**src/rtl/usb_pkg.sv**
```systemverilog
// Shared USB link-layer constants: CRC16 parameters and DATA PID codes.
// Latency: n/a (constants only).
// Backpressure: n/a.
package usb_pkg;

  // Reflected CRC16 (x^16+x^15+x^2+1), processed LSB first.
  localparam logic [15:0] CRC16_INIT       = 16'hFFFF;
  localparam logic [15:0] CRC16_POLY_R     = 16'hA001;
  // Register value left after running a correct packet's own CRC bytes through.
  localparam logic [15:0] CRC16_RESIDUAL_R = 16'hB001;

  typedef enum logic [7:0] {
    PID_DATA0 = 8'hC3,
    PID_DATA1 = 8'h4B,
    PID_DATA2 = 8'h87,
    PID_MDATA = 8'h0F
  } pid_e;

endpackage

```
**src/rtl/crc16_strip_r_if.sv**
```systemverilog
// Byte-stream handshake bundle around the CRC16 strip stage (input and output side).
// Latency: n/a (wires only).
// Backpressure: valid/ready on both sides; a beat moves when valid & ready.
interface crc16_strip_r_if #(
  parameter int CNT_W = 11
);
  logic             in_sop;
  logic             in_eop;
  logic             in_valid;
  logic             in_ready;
  logic [7:0]       in_data;
  logic             out_sop;
  logic             out_eop;
  logic             out_valid;
  logic             out_ready;
  logic [7:0]       out_data;
  logic             out_err;
  logic [CNT_W-1:0] pkt_len;

  // Upstream byte source plus downstream sink, i.e. the environment of the stage.
  modport master (
    output in_sop, in_eop, in_valid, in_data, out_ready,
    input  in_ready, out_sop, out_eop, out_valid, out_data, out_err, pkt_len
  );

  // The strip stage itself.
  modport slave (
    input  in_sop, in_eop, in_valid, in_data, out_ready,
    output in_ready, out_sop, out_eop, out_valid, out_data, out_err, pkt_len
  );
endinterface

```
**src/rtl/crc16_byte_r.sv**
```systemverilog
// One-byte update of the reflected USB CRC16, eight shift steps unrolled.
// Latency: purely combinational.
// Backpressure: none; caller decides when to register the result.
module crc16_byte_r
  import usb_pkg::*;
(
  input  logic [15:0] crc_in,
  input  logic [7:0]  data,
  output logic [15:0] crc_out
);

  // Fold the byte into the low bits, then shift right eight times LSB first.
  always_comb begin
    crc_out = crc_in ^ {8'h00, data};
    for (int i = 0; i < 8; i++) begin
      crc_out = crc_out[0] ? ((crc_out >> 1) ^ CRC16_POLY_R) : (crc_out >> 1);
    end
  end

endmodule

```
**src/rtl/crc16_strip_r.sv**
```systemverilog
// RX DATA packet stage: checks CRC16, strips the two CRC bytes, flags errors on EOP.
// Latency: a byte leaves the output register 2 accepted bytes after it entered.
// Backpressure: out_ready stalls the output register; in_ready drops once the 2-byte buffer is full.
module crc16_strip_r
  import usb_pkg::*;
#(
  parameter int MAX_PAYLOAD = 1023,
  parameter int CNT_W       = 11
) (
  input logic            clk,
  input logic            rst,
  crc16_strip_r_if.slave io
);

  localparam logic [1:0] ST_IDLE  = 2'd0;
  localparam logic [1:0] ST_RUN   = 2'd1;
  localparam logic [1:0] ST_ABORT = 2'd2;

  logic [1:0]       state;
  logic [7:0]       b0;
  logic [7:0]       b1;
  logic [1:0]       buf_cnt;
  logic [15:0]      crc;
  logic [15:0]      crc_nxt;
  logic [CNT_W-1:0] cnt;
  logic [CNT_W-1:0] cnt_nxt;
  logic [CNT_W-1:0] len_nxt;
  logic             emitted;   // some byte of the current packet already left the stage

  logic             out_valid_q;
  logic             out_sop_q;
  logic             out_eop_q;
  logic             out_err_q;
  logic [7:0]       out_data_q;
  logic [CNT_W-1:0] pkt_len_q;

  logic             out_ld;
  logic             abort_req;
  logic             acc;
  logic             crc_good;
  logic             len_over;

  crc16_byte_r u_crc (
    .crc_in  (crc),
    .data    (io.in_data),
    .crc_out (crc_nxt)
  );

  assign out_ld    = !out_valid_q || io.out_ready;
  // A new sop after bytes went downstream must first close the old packet, so hold it off.
  assign abort_req = (state == ST_RUN) && io.in_valid && io.in_sop && emitted;
  assign io.in_ready = ((state == ST_RUN) || (state == ST_IDLE)) &&
                       ((buf_cnt < 2'd2) || out_ld) && !abort_req;
  assign acc       = io.in_valid && io.in_ready;
  assign cnt_nxt   = cnt + CNT_W'(1);
  // The two CRC bytes are counted too; strip them from the reported length.
  assign len_nxt   = cnt_nxt - CNT_W'(2);
  assign crc_good  = (crc_nxt == CRC16_RESIDUAL_R);
  assign len_over  = (len_nxt > CNT_W'(MAX_PAYLOAD));

  assign io.out_valid = out_valid_q;
  assign io.out_sop   = out_sop_q;
  assign io.out_eop   = out_eop_q;
  assign io.out_err   = out_err_q;
  assign io.out_data  = out_data_q;
  assign io.pkt_len   = pkt_len_q;

  // Packet FSM, 2-byte delay buffer, CRC/count accumulation and the output register.
  always_ff @(posedge clk) begin
    if (rst) begin
      state       <= ST_IDLE;
      b0          <= '0;
      b1          <= '0;
      buf_cnt     <= '0;
      crc         <= CRC16_INIT;
      cnt         <= '0;
      emitted     <= 1'b0;
      out_valid_q <= 1'b0;
      out_sop_q   <= 1'b0;
      out_eop_q   <= 1'b0;
      out_err_q   <= 1'b0;
      out_data_q  <= '0;
      pkt_len_q   <= '0;
    end else begin
      if (out_ld) out_valid_q <= 1'b0;
      case (state)
        ST_IDLE: begin
          // Only a sop byte opens a packet; sop+eop on one byte is a runt.
          if (acc && io.in_sop && !io.in_eop) begin
            b0      <= io.in_data;
            buf_cnt <= 2'd1;
            crc     <= CRC16_INIT;
            cnt     <= '0;
            emitted <= 1'b0;
            state   <= ST_RUN;
          end
        end
        ST_RUN: begin
          if (abort_req) begin
            state <= ST_ABORT;
          end else if (acc && io.in_sop) begin
            // Nothing left yet: restart on the new PID in place.
            b0      <= io.in_data;
            buf_cnt <= 2'd1;
            crc     <= CRC16_INIT;
            cnt     <= '0;
            if (io.in_eop) begin
              buf_cnt <= '0;
              state   <= ST_IDLE;
            end
          end else if (acc) begin
            crc <= crc_nxt;
            cnt <= cnt_nxt;
            if (buf_cnt == 2'd2) begin
              out_valid_q <= 1'b1;
              out_data_q  <= b0;
              out_sop_q   <= !emitted;
              out_eop_q   <= io.in_eop;
              out_err_q   <= io.in_eop && (!crc_good || len_over);
              pkt_len_q   <= io.in_eop ? len_nxt : '0;
              emitted     <= 1'b1;
              b0          <= b1;
              b1          <= io.in_data;
            end else begin
              if (buf_cnt == 2'd0) b0 <= io.in_data;
              else                 b1 <= io.in_data;
              buf_cnt <= buf_cnt + 2'd1;
            end
            // eop with a non-full buffer is a runt: nothing was ejected, just drop it.
            if (io.in_eop) begin
              buf_cnt <= '0;
              state   <= ST_IDLE;
            end
          end
        end
        ST_ABORT: begin
          // Close the half-sent packet with the oldest buffered byte, drop the other.
          if (out_ld) begin
            out_valid_q <= 1'b1;
            out_data_q  <= b0;
            out_sop_q   <= 1'b0;
            out_eop_q   <= 1'b1;
            out_err_q   <= 1'b1;
            pkt_len_q   <= cnt;
            buf_cnt     <= '0;
            state       <= ST_IDLE;
          end
        end
        default: state <= ST_IDLE;
      endcase
    end
  end

endmodule

```
**src/flat_wrapper.sv**
```systemverilog
// flat-port wrapper written by rule: the top's interface ports become plain ports
module crc16_strip_r_flat import usb_pkg::*;
#(
  parameter int MAX_PAYLOAD = 1023,
  parameter int CNT_W       = 11
)
  (clk, rst, io_in_sop, io_in_eop, io_in_valid, io_in_data, io_out_ready, io_in_ready, io_out_sop, io_out_eop, io_out_valid, io_out_data, io_out_err, io_pkt_len);
  crc16_strip_r_if #(.CNT_W(CNT_W)) io_i ();
  input logic clk;
  input logic rst;
  input wire logic [$bits(io_i.in_sop)-1:0] io_in_sop;
  input wire logic [$bits(io_i.in_eop)-1:0] io_in_eop;
  input wire logic [$bits(io_i.in_valid)-1:0] io_in_valid;
  input wire logic [$bits(io_i.in_data)-1:0] io_in_data;
  input wire logic [$bits(io_i.out_ready)-1:0] io_out_ready;
  output wire logic [$bits(io_i.in_ready)-1:0] io_in_ready;
  output wire logic [$bits(io_i.out_sop)-1:0] io_out_sop;
  output wire logic [$bits(io_i.out_eop)-1:0] io_out_eop;
  output wire logic [$bits(io_i.out_valid)-1:0] io_out_valid;
  output wire logic [$bits(io_i.out_data)-1:0] io_out_data;
  output wire logic [$bits(io_i.out_err)-1:0] io_out_err;
  output wire logic [$bits(io_i.pkt_len)-1:0] io_pkt_len;
  assign io_i.in_sop = io_in_sop;
  assign io_i.in_eop = io_in_eop;
  assign io_i.in_valid = io_in_valid;
  assign io_i.in_data = io_in_data;
  assign io_i.out_ready = io_out_ready;
  assign io_in_ready = io_i.in_ready;
  assign io_out_sop = io_i.out_sop;
  assign io_out_eop = io_i.out_eop;
  assign io_out_valid = io_i.out_valid;
  assign io_out_data = io_i.out_data;
  assign io_out_err = io_i.out_err;
  assign io_pkt_len = io_i.pkt_len;
  crc16_strip_r #(.MAX_PAYLOAD(MAX_PAYLOAD), .CNT_W(CNT_W)) u_core (.clk(clk), .rst(rst), .io(io_i));
endmodule
```
**config.mk**
```make
export PLATFORM = asap7
export DESIGN_NAME = crc16_strip_r_flat
export DESIGN_NICKNAME = d
export VERILOG_FILES = /design/src/rtl/usb_pkg.sv /design/src/rtl/crc16_strip_r_if.sv /design/src/rtl/crc16_byte_r.sv /design/src/rtl/crc16_strip_r.sv /design/src/flat_wrapper.sv
export SDC_FILE = /design/constraint.sdc
export NUM_CORES = 1
export LEC_CHECK = 0
export ABC_AREA = 1
export BUFFER_PORTS_ARGS = -buffer_cell BUFx2_ASAP7_75t_R
export CORE_UTILIZATION = 45
export CORNER = TC
export DETAILED_ROUTE_END_ITERATION = 6
export SKIP_LAST_GASP = 1
export SLEW_MARGIN = 20
export SYNTH_ARGS = -nofsm -noshare
export SYNTH_HDL_FRONTEND = slang
export SYNTH_SLANG_ARGS = --single-unit
```
**constraint.sdc**
```tcl
# times in ps, capacitances in fF
create_clock -name clk -period 395 [get_ports clk]
set_input_delay 19.75 -clock clk [delete_from_list [all_inputs] [get_ports clk]]
set_output_delay 19.75 -clock clk [all_outputs]
set_load 10 [all_outputs]
```
==> results of run 1 <==
synthesized netlist by cell type, drive strengths merged:
library cell | instances | area, um2
AND4 | 1 | 0.102
XOR2 | 32 | 5.13
OAI21 | 26 | 3.03
OA21 | 9 | 0.919
AOI21 | 40 | 4.67
NAND2 | 47 | 4.34
DFFHQN | 71 | 20.7
OAI22 | 1 | 0.146
OR3 | 5 | 0.437
OR4 | 1 | 0.102
AND3 | 12 | 1.05
AO32 | 2 | 0.233
OR2 | 1 | 0.0875
AND2 | 16 | 1.52
XNOR2 | 5 | 0.802
INV | 61 | 2.77
OA22 | 4 | 0.583
AO21 | 56 | 4.90
BUF | 22 | 1.79
NOR2 | 46 | 4.37
NAND3 | 18 | 2.89
OA211 | 8 | 0.933
AO22 | 1 | 0.131
NOR3 | 2 | 0.452
layout by cell type, fill, tap and decap left out, types with 3 or more instances in the layout:
| cell type | count |
|---|---|
| AND2x2 | 14 |
| AND3x1 | 12 |
| AO21x1 | 56 |
| AOI21x1 | 40 |
| BUFx2 | 48 |
| BUFx3 | 9 |
| BUFx4 | 9 |
| DFFHQNx1 | 71 |
| INVx1 | 56 |
| INVx2 | 3 |
| NAND2x1 | 43 |
| NAND2x2 | 4 |
| NAND3x1 | 18 |
| NOR2x1 | 40 |
| NOR2x2 | 6 |
| OA211x2 | 8 |
| OA21x2 | 9 |
| OA22x2 | 4 |
| OAI21x1 | 26 |
| OR3x1 | 5 |
| XNOR2x2 | 5 |
| XOR2x2 | 32 |
what timing repair did:
action / 4_1_cts / 5_1_grt
hold buffers: 9 / 0
setup buffers: 0 / 0
endpoints found under the hold margin: 10 / 0
state kept, by name, indices dropped and copies added (netlist names):
register             count
u_core.io.out_sop        1
u_core.b1                8
u_core.io.pkt_len       11
u_core.io.out_err        1
u_core.cnt              11
u_core.b0                8
u_core.io.out_eop        1
u_core.crc              16
u_core.io.out_data       8
u_core.buf_cnt           2
u_core.state             2
u_core.emitted           1
u_core.io.out_valid      1
path summary, 6_finish.rpt:
path                            slack (ps)                    end  depth (start not counted)
worst min-delay path                     6           u_core.b1[3]                          3
worst max-delay path                    25          u_core.cnt[4]                         11
worst min register to register          50  u_core.io.out_data[4]                          1
worst max register to register          25          u_core.cnt[4]                         11
power breakdown:
group          internal (W)  switching [W]  total [W]
sequential         0.000225     0.00000870   0.000234
clock              0.000119      0.0000813   0.000200
combinational     0.0000716      0.0000777   0.000149
metrics by stage:
| stage | cells | area, um2 |
|---|---|---|
| 3_5_place_dp | 599 | 66.6 |
| 6_report | 624 | 69.7 |
| 4_1_cts | 624 | 69.7 |
| 3_3_place_gp | 599 | 66.6 |
| 5_1_grt | 624 | 69.7 |
| 2_1_floorplan | 487 | 62.1 |
per-layer routing:
metal	routed length [um]	vias up
M7	0	-
M6	0	0
M5	41	0
M4	51	38
M3	546	134
M2	490	2226
M1	-	1678
critical path, cell delays in order (launching register included):
cell,delay [ps]
DFFHQNx1,64
INVx3,17
NOR2x2,15
NAND2x1,15
OAI21x1,29
NOR3x2,31
NAND3x1,26
AOI21x1,21
NAND2x2,19
BUFx3,59
AO21x1,30
AND3x1,23
layout make-up:
class	count	area, um2
clock buffer	15	2.35
multi-input combinational	333	36.8
fill	702	66.3
tap	86	2.51
clock inverter	1	0.117
timing repair buffer	57	4.43
sequential	71	20.7
inverter	61	2.78
kinds of logic (layout without fill, tap and decap cells):
group,Yosys count,count (layout),share of synthesized area
AO/OA/AOI/OAI,147,147,0.250
XOR/XNOR,37,37,0.0956
buffers and inverters,83,134,0.0735
flip-flops,71,71,0.333
AND/OR/NAND/NOR,149,149,0.247
==> flow_summary.toml, run 1 <==
[timing]
hold_viol = 0
skew_ps = 4.10
relSlewSlack = 0.496
tightest_slew_ps = 161
rsz0062_at_grt = "no"
layout_setup_ws_ps = 24.7
hold_slack_ps = 5.76
period_share = 0.938
period_minus_slack_ps = 370
clock.fmax_ghz = 2.70
slew_viol_final = 0
tns_ps = 0
setup_viol = 0

[placed_design]
hpwl_um = 809
place_ws_ps = 27.0
io_buffer_count = 37
place.gp.congestion = 0.502

[pwr]
total_power_w = 0.000583
pwr_density_cell_nw_per_um2 = 8370
p_leak_nw = 60.1
ir_worst_vdd_v = 0.00309

[clock_tree]
root_buffer = "BUFx4"
h-tree-depth = 3
cts_tree = "done"
insertion_delay_ps = 64
numClockSinks = 71
path_clk_slew_ps = 25
cts_made_buffers = 9
cts_buffer_depth = 2
cts_resized = 0

[global_routing]
grt_pass1_wl_um = 1840
overflow = 0
m4_usage = 0.0177
grt_use_m2 = 0.173
grt_util_m3 = 0.149
grtUsageTotal = 0.0763
grt.busiest_layer = "M2"
grt_pass1_vias = 3886
grt_max_degree = 43

[routing]
routed_wl_um = 1130
via_per_inst = 6.53
drt_pass1_iterations = 2
drtIter0Drc = 102
drc = 0
drtAntennaViolNets = 0
vias = 4076
avgRoutedWirePerCell_um = 1.81

[setup_path]
startpoint = "u_core.state[1]"
crit_path_start_kind = "register"
worstSetupPathType = "reg -> reg"
regToRegStartpoint = "u_core.state[1]"
cp_max_fo = 31
critPathArrivalTime_ps = 422
cp.required_ps = 447
critPathCaptureType = "register"

[cells_and_area]
finalNetCount = 547
syn2layout_area_growth_pct = 12.3
fin_util = 0.512
antennaDiodeCount = 0
drive_gt1_frac = 0.305

[synthesis]
yosys_warnings = 1
netlist_area_um2 = 62.1
synth-seq-cells = 71
seq_area_frac_synth = 0.333
synthesis.nets = 501
synth_cell_types = 34
postSynthCellCount = 487
syn_area_per_cell_um2 = 0.128

[die]
core_um2 = 136
die-area_um2 = 189
die_w_um = 13.7
ios = 38
row_count = 43
die_y_um = 13.7
start_util = 0.456

[job]
drv_cap = 0

[min_path]
hp-class = "in -> reg"
hp-start = "io_in_data[3]"

[run_status]
status = "complete, no violations"
(Power assumes the default switching activity.)
==> run 2, diff against run 1 <==
--- a/config.mk
+++ b/config.mk
@@ -6,10 +6,10 @@
 export NUM_CORES = 1
 export LEC_CHECK = 0
 export ABC_AREA = 1
-export BUFFER_PORTS_ARGS = -buffer_cell BUFx2_ASAP7_75t_R
 export CORE_UTILIZATION = 45
 export CORNER = TC
 export DETAILED_ROUTE_END_ITERATION = 6
+export DONT_BUFFER_PORTS = 1
 export SKIP_LAST_GASP = 1
 export SLEW_MARGIN = 20
 export SYNTH_ARGS = -nofsm -noshare
==> flow_summary.toml, run 2 (synthesized netlist as in run 1, its figures left out) <==
[global_routing]
grt_pass1_vias = 3761
overflow = 0
grt_pass1_wl_um = 1840
grt_max_degree = 43
grtUsageTotal = 0.0763

[routing]
drc = 0
via_per_inst = 6.54
wl_m3_um = 561
avgRoutedWirePerCell_um = 1.87
wl_m2_um = 469
m4_length_um = 62
drt_pass1_iterations = 2
vias = 3941
routed_wl_um = 1130
drtIter0Drc = 36
drtAntennaViolNets = 0

[setup_path]
critPathArrivalTime_ps = 424
crit_path_start_kind = "register"
cp_max_fo = 16
max_stage_delay_ps = 64
path_cells = "INVx3 -> NOR2x2 -> NAND2x1 -> OAI21x1 -> NOR3x2 -> NAND3x1 -> AOI21x1 -> NAND2x2 -> INVx4 -> NAND2x2 -> OAI21x1 -> NOR2x2"
crit_path_top_delay_cell = "DFFHQNx1"
r2r_setup_slack_ps = 23
worstSetupPathType = "reg -> reg"
cp_top_family = "simple AND/OR/NAND/NOR gates"
cp.required_ps = 447
critPathCaptureType = "register"
critPathBufInv = 2

[timing]
clock.fmax_ghz = 2.69
tns_ps = 0
period_minus_slack_ps = 372
hold_viol = 0
tightest_slew_ps = 222
skew_ps = 3.73
layout_setup_ws_ps = 22.8
setup_viol = 0
slew_viol_final = 0
relSlewSlack = 0.306
rsz0062_at_grt = "no"
period_share = 0.942

[cells_and_area]
fillers = 736
largest_register = "u_core.crc"
final_common_cell = "DFFHQNx1"
final_cell_mix = "DFFHQNx1 (71), INVx1 (56), AO21x1 (56)"
syn2layout_area_growth_pct = 10.1
finalNetCount = 526
multiInputGateArea_um2 = 36.8
drive_gt1_frac = 0.277
largest_reg_flops = 16
antennaDiodeCount = 0
register_area_um2 = 20.7

[clock_tree]
root_buffer = "BUFx4"
insertion_delay_ps = 65
cts_buffer_depth = 2
h-tree-depth = 3
cts_tree = "done"
path_clk_slew_ps = 25
cts_made_buffers = 9
numClockSinks = 71

[job]
drv_cap = 0

[die]
die_y_um = 13.7
core_um2 = 136
die-area_um2 = 189
ios = 38
die_w_um = 13.7
start_util = 0.456
row_count = 43

[run_status]
status = "complete, no violations"

[pwr]
pwr_density_cell_nw_per_um2 = 8770
p_leak_nw = 58.0
clkPwrFrac = 0.365
p_sw_frac = 0.282
p_comb_frac = 0.245
p_seq_frac = 0.390
ir_worst_vdd_v = 0.00347
p_sw_w = 0.000169
internal-power_w = 0.000430

[min_path]
hp-class = "in -> reg"

[placed_design]
place.gp.congestion = 0.515
place_ws_ps = 24.2
io_buffer_count = 0
hpwl_um = 800
run 2: cell types whose count changed in the layout (fill, tap and decap cells not counted):
| cell | before | now |
|---|---|---|
| BUFx2 | 48 | 29 |
| BUFx3 | 9 | 6 |
| BUFx10 | 2 | 1 |
| BUFx24 | 2 | 3 |
| BUFx4f | 0 | 1 |
| BUFx6f | 2 | 1 |
| INVx5 | 0 | 1 |
run 2: worst reg2reg max path: cells and delay by family (launching register included):
family	cells	stage delay, ps
compound gates	3	77
buf+inv	2	46
flops	1	64
simple gates	7	172
run 2: layout make-up:
cell class,count,share of cell area
inverters,61,0.0407
repair buffers,36,0.0407
well taps,86,0.0367
flip-flops and latches,71,0.303
clock inverters,2,0.00320
multi-input cells,333,0.539
clock buffers,14,0.0373
run 2: repair_timing:
action,4_1_cts,5_1_grt
hold buffers,27,2
resized for setup,0,0
hold endpoints to repair,49,3
setup buffers,0,0
run 2: metal layers:
metal | share of wire | up-vias | global-route usage
M7 | 0 | - | 0
M6 | 0 | 0 | 0
M3 | 0.50 | 147 | 0.154
M1 | - | 1636 | -
M2 | 0.42 | 2122 | 0.170
M5 | 0.032 | 0 | 0.0254
M4 | 0.055 | 36 | 0.0219
run 2: power groups by stage:
stage,clock [W],combinational [W],sequential (W)
2_1_floorplan,0,0.000134,0.000242
3_3_place_gp,0,0.000140,0.000243
3_5_place_dp,0,0.000141,0.000243
4_1_cts,0.000222,0.000147,0.000234
5_1_grt,0.000229,0.000154,0.000234
6_report,0.000219,0.000147,0.000234
run 2: through the flow:
stage / util / area [um2] / hold slack, ps / std cells / total power [W]
finish: 0.503 / 68.4 / 2.72 / 603 / 0.000599
global route: 0.503 / 68.4 / 0.0332 / 603 / 0.000617
CTS: 0.502 / 68.2 / 0.617 / 601 / 0.000603
detailed placement: 0.467 / 63.5 / 23.8 / 558 / 0.000384
global placement: 0.467 / 63.5 / 23.2 / 558 / 0.000383
floorplan: - / 62.1 / 39.2 / 487 / 0.000376
run 2: path summary, 6_finish.rpt:
path,from,cells past startpoint,endpoint
max,u_core.state[1],12,u_core.b0[6]
min,io_in_data[3],4,u_core.b0[3]
max reg2reg,u_core.state[1],12,u_core.b0[6]
min reg2reg,u_core.b0[3],1,u_core.io.out_data[3]
==> run 3, diff against run 2 <==
--- a/config.mk
+++ b/config.mk
@@ -6,10 +6,12 @@
 export NUM_CORES = 1
 export LEC_CHECK = 0
 export ABC_AREA = 1
+export CORE_ASPECT_RATIO = 1.4
 export CORE_UTILIZATION = 45
 export CORNER = TC
 export DETAILED_ROUTE_END_ITERATION = 6
 export DONT_BUFFER_PORTS = 1
+export PLACE_DENSITY = 0.66
 export SKIP_LAST_GASP = 1
 export SLEW_MARGIN = 20
 export SYNTH_ARGS = -nofsm -noshare
==> flow_summary.toml, run 3 (synthesized netlist as in run 1, its figures left out) <==
[clock_tree]
insertion_delay_ps = 64
h-tree-depth = 3
cts_tree = "done"
cts_setup_buffers = 0
numClockSinks = 71
path_clk_slew_ps = 25
root_buffer = "BUFx4"
cts_buffer_depth = 2
cts_made_buffers = 9

[routing]
drtIter0Drc = 112
routed_wl_um = 1140
vias = 3934
drtAntennaViolNets = 0
drc = 0
drt_pass1_iterations = 4
via_per_inst = 6.37
avgRoutedWirePerCell_um = 1.84

[setup_path]
r2r_cells = 10
crit_path_top_delay_cell = "DFFHQNx1"
max_stage_delay_ps = 76
crit_path_start_kind = "register"
cp.required_ps = 456
critPathArrivalTime_ps = 436
r2r_setup_slack_ps = 20
crit_top_cell = "NAND2x1"
cp_max_fo = 20
critPathCaptureType = "register"
r2r-end = "u_core.b1[3]"
cp.depth = 10
worstSetupPathType = "reg -> reg"
cp_top_family = "simple AND/OR/NAND/NOR gates"
regToRegStartpoint = "u_core.state[0]"
critPathBufInv = 2
path_cells = "NOR2x2 -> NAND2x1 -> OAI21x1 -> NOR3x2 -> AOI21x1 -> BUFx4f -> NAND2x2 -> NAND2x1 -> OA211x2 -> BUFx2"

[die]
die-area_um2 = 190
die_w_um = 11.9
row_count = 51
die_y_um = 15.9
core_um2 = 136
start_util = 0.456
ios = 38

[min_path]
hold-path-cell-count = 4
hp-class = "in -> reg"
whs_endpoint = "u_core.b0[3]"
hp-start = "io_in_data[3]"

[global_routing]
grt_pass1_wl_um = 1840
overflow = 0
grt_pass1_vias = 3924
grt_max_degree = 43
grtUsageTotal = 0.0774

[placed_design]
place.gp.congestion = 0.531
io_buffer_count = 0
dpl-instance-area_um2 = 63.9
hpwl_um = 829

[cells_and_area]
fillers = 742
final_common_cell = "DFFHQNx1"
antennaDiodeCount = 0
stdcell_area_um2 = 68.2
drive_gt1_frac = 0.277
largest_reg_flops = 16
syn2layout_area_growth_pct = 9.86
finalNetCount = 525
final_cell_mix = "DFFHQNx1 (70), INVx1 (56), AO21x1 (56)"
largest_register = "u_core.crc"

[timing]
clock.fmax_ghz = 2.67
setup_viol = 0
hold_viol = 0
skew_ps = 4.01
tns_ps = 0
period_share = 0.950
relSlewSlack = 0.219
period_minus_slack_ps = 375
rsz0062_at_grt = "no"
tightest_slew_ps = 250
slew_viol_final = 0

[pwr]
total_power_w = 0.000547
p_leak_nw = 56.4
ir_worst_vdd_v = 0.00299
pwr_density_cell_nw_per_um2 = 8010

[job]
drv_cap = 0

[run_status]
status = "complete, no violations"
## run 3: cell count changes in the layout (fill, tap and decap cells not counted)
cell          delta
BUFx10           -1
BUFx24           -2
BUFx3            -2
BUFx4f           +2
CKINVDCx5p33     +1
DFFHQNx1         -1
DFFHQNx2         +1
INVx3            +1
INVx5            +1
INVx6            -1
## run 3: tightest hold or removal path, stage by stage
cell	delay, ps
BUFx2	17
AO21x1	22
OAI21x1	14
NOR2x2	9
## run 3: metal layers
| layer | global-route usage | wire (um) | part of all wire |
|---|---|---|---|
| M5 | 0.0224 | 36 | 0.032 |
| M3 | 0.182 | 656 | 0.58 |
| M7 | 0 | 0 | 0 |
| M2 | 0.146 | 403 | 0.35 |
| M4 | 0.0197 | 43 | 0.038 |
| M6 | 0 | 0 | 0 |
## run 3: how the worst max path moves through the flow
stage                         start           end  slack [ps]
detailed placement  u_core.state[1]  u_core.b0[6]          25
finish              u_core.state[0]  u_core.b1[3]          20
global placement    u_core.state[1]  u_core.b0[7]          32
CTS                 u_core.state[0]  u_core.b1[3]          13
floorplan           u_core.state[1]  u_core.b0[3]          45
global route        u_core.state[1]  u_core.b1[3]           7
## run 3: power by group
group | switching, W | total, W | leakage [nW] | internal, W
Sequential | 0.00000903 | 0.000234 | 15.7 | 0.000225
Clock | 0.0000852 | 0.000167 | 2.54 | 0.0000813
Combinational | 0.0000755 | 0.000146 | 38.2 | 0.0000706
Total | 0.000170 | 0.000547 | 56.4 | 0.000377
## run 3: timing repair
action | in CTS | in global routing
hold buffers | 28 | 1
resized for setup | 0 | 2
endpoints found under the setup margin | 0 | 3
endpoints found under the hold margin | 49 | 1
## run 3: cell type report
cell class / instances / area [um2] / share of cell area
clock inverter: 4 / 0.598 / 0.00876
multi-input combinational: 333 / 36.8 / 0.540
clock buffer: 12 / 1.59 / 0.0233
inverter: 61 / 2.78 / 0.0408
sequential: 71 / 20.7 / 0.304
tap: 102 / 2.97 / 0.0436
timing repair buffer: 35 / 2.73 / 0.0400
## run 3: per-stage QoR
stage | hold slack (ps) | util | cells | setup slack (ps)
after floorplan | 39.2 | - | 487 | 45.3
after detailed placement | 20.0 | 0.469 | 573 | 25.0
after global placement | 21.3 | 0.469 | 573 | 32.1
after CTS | 0.0674 | 0.500 | 617 | 13.4
after global routing | 0.0161 | 0.501 | 618 | 6.81
final | 1.93 | 0.501 | 618 | 19.8
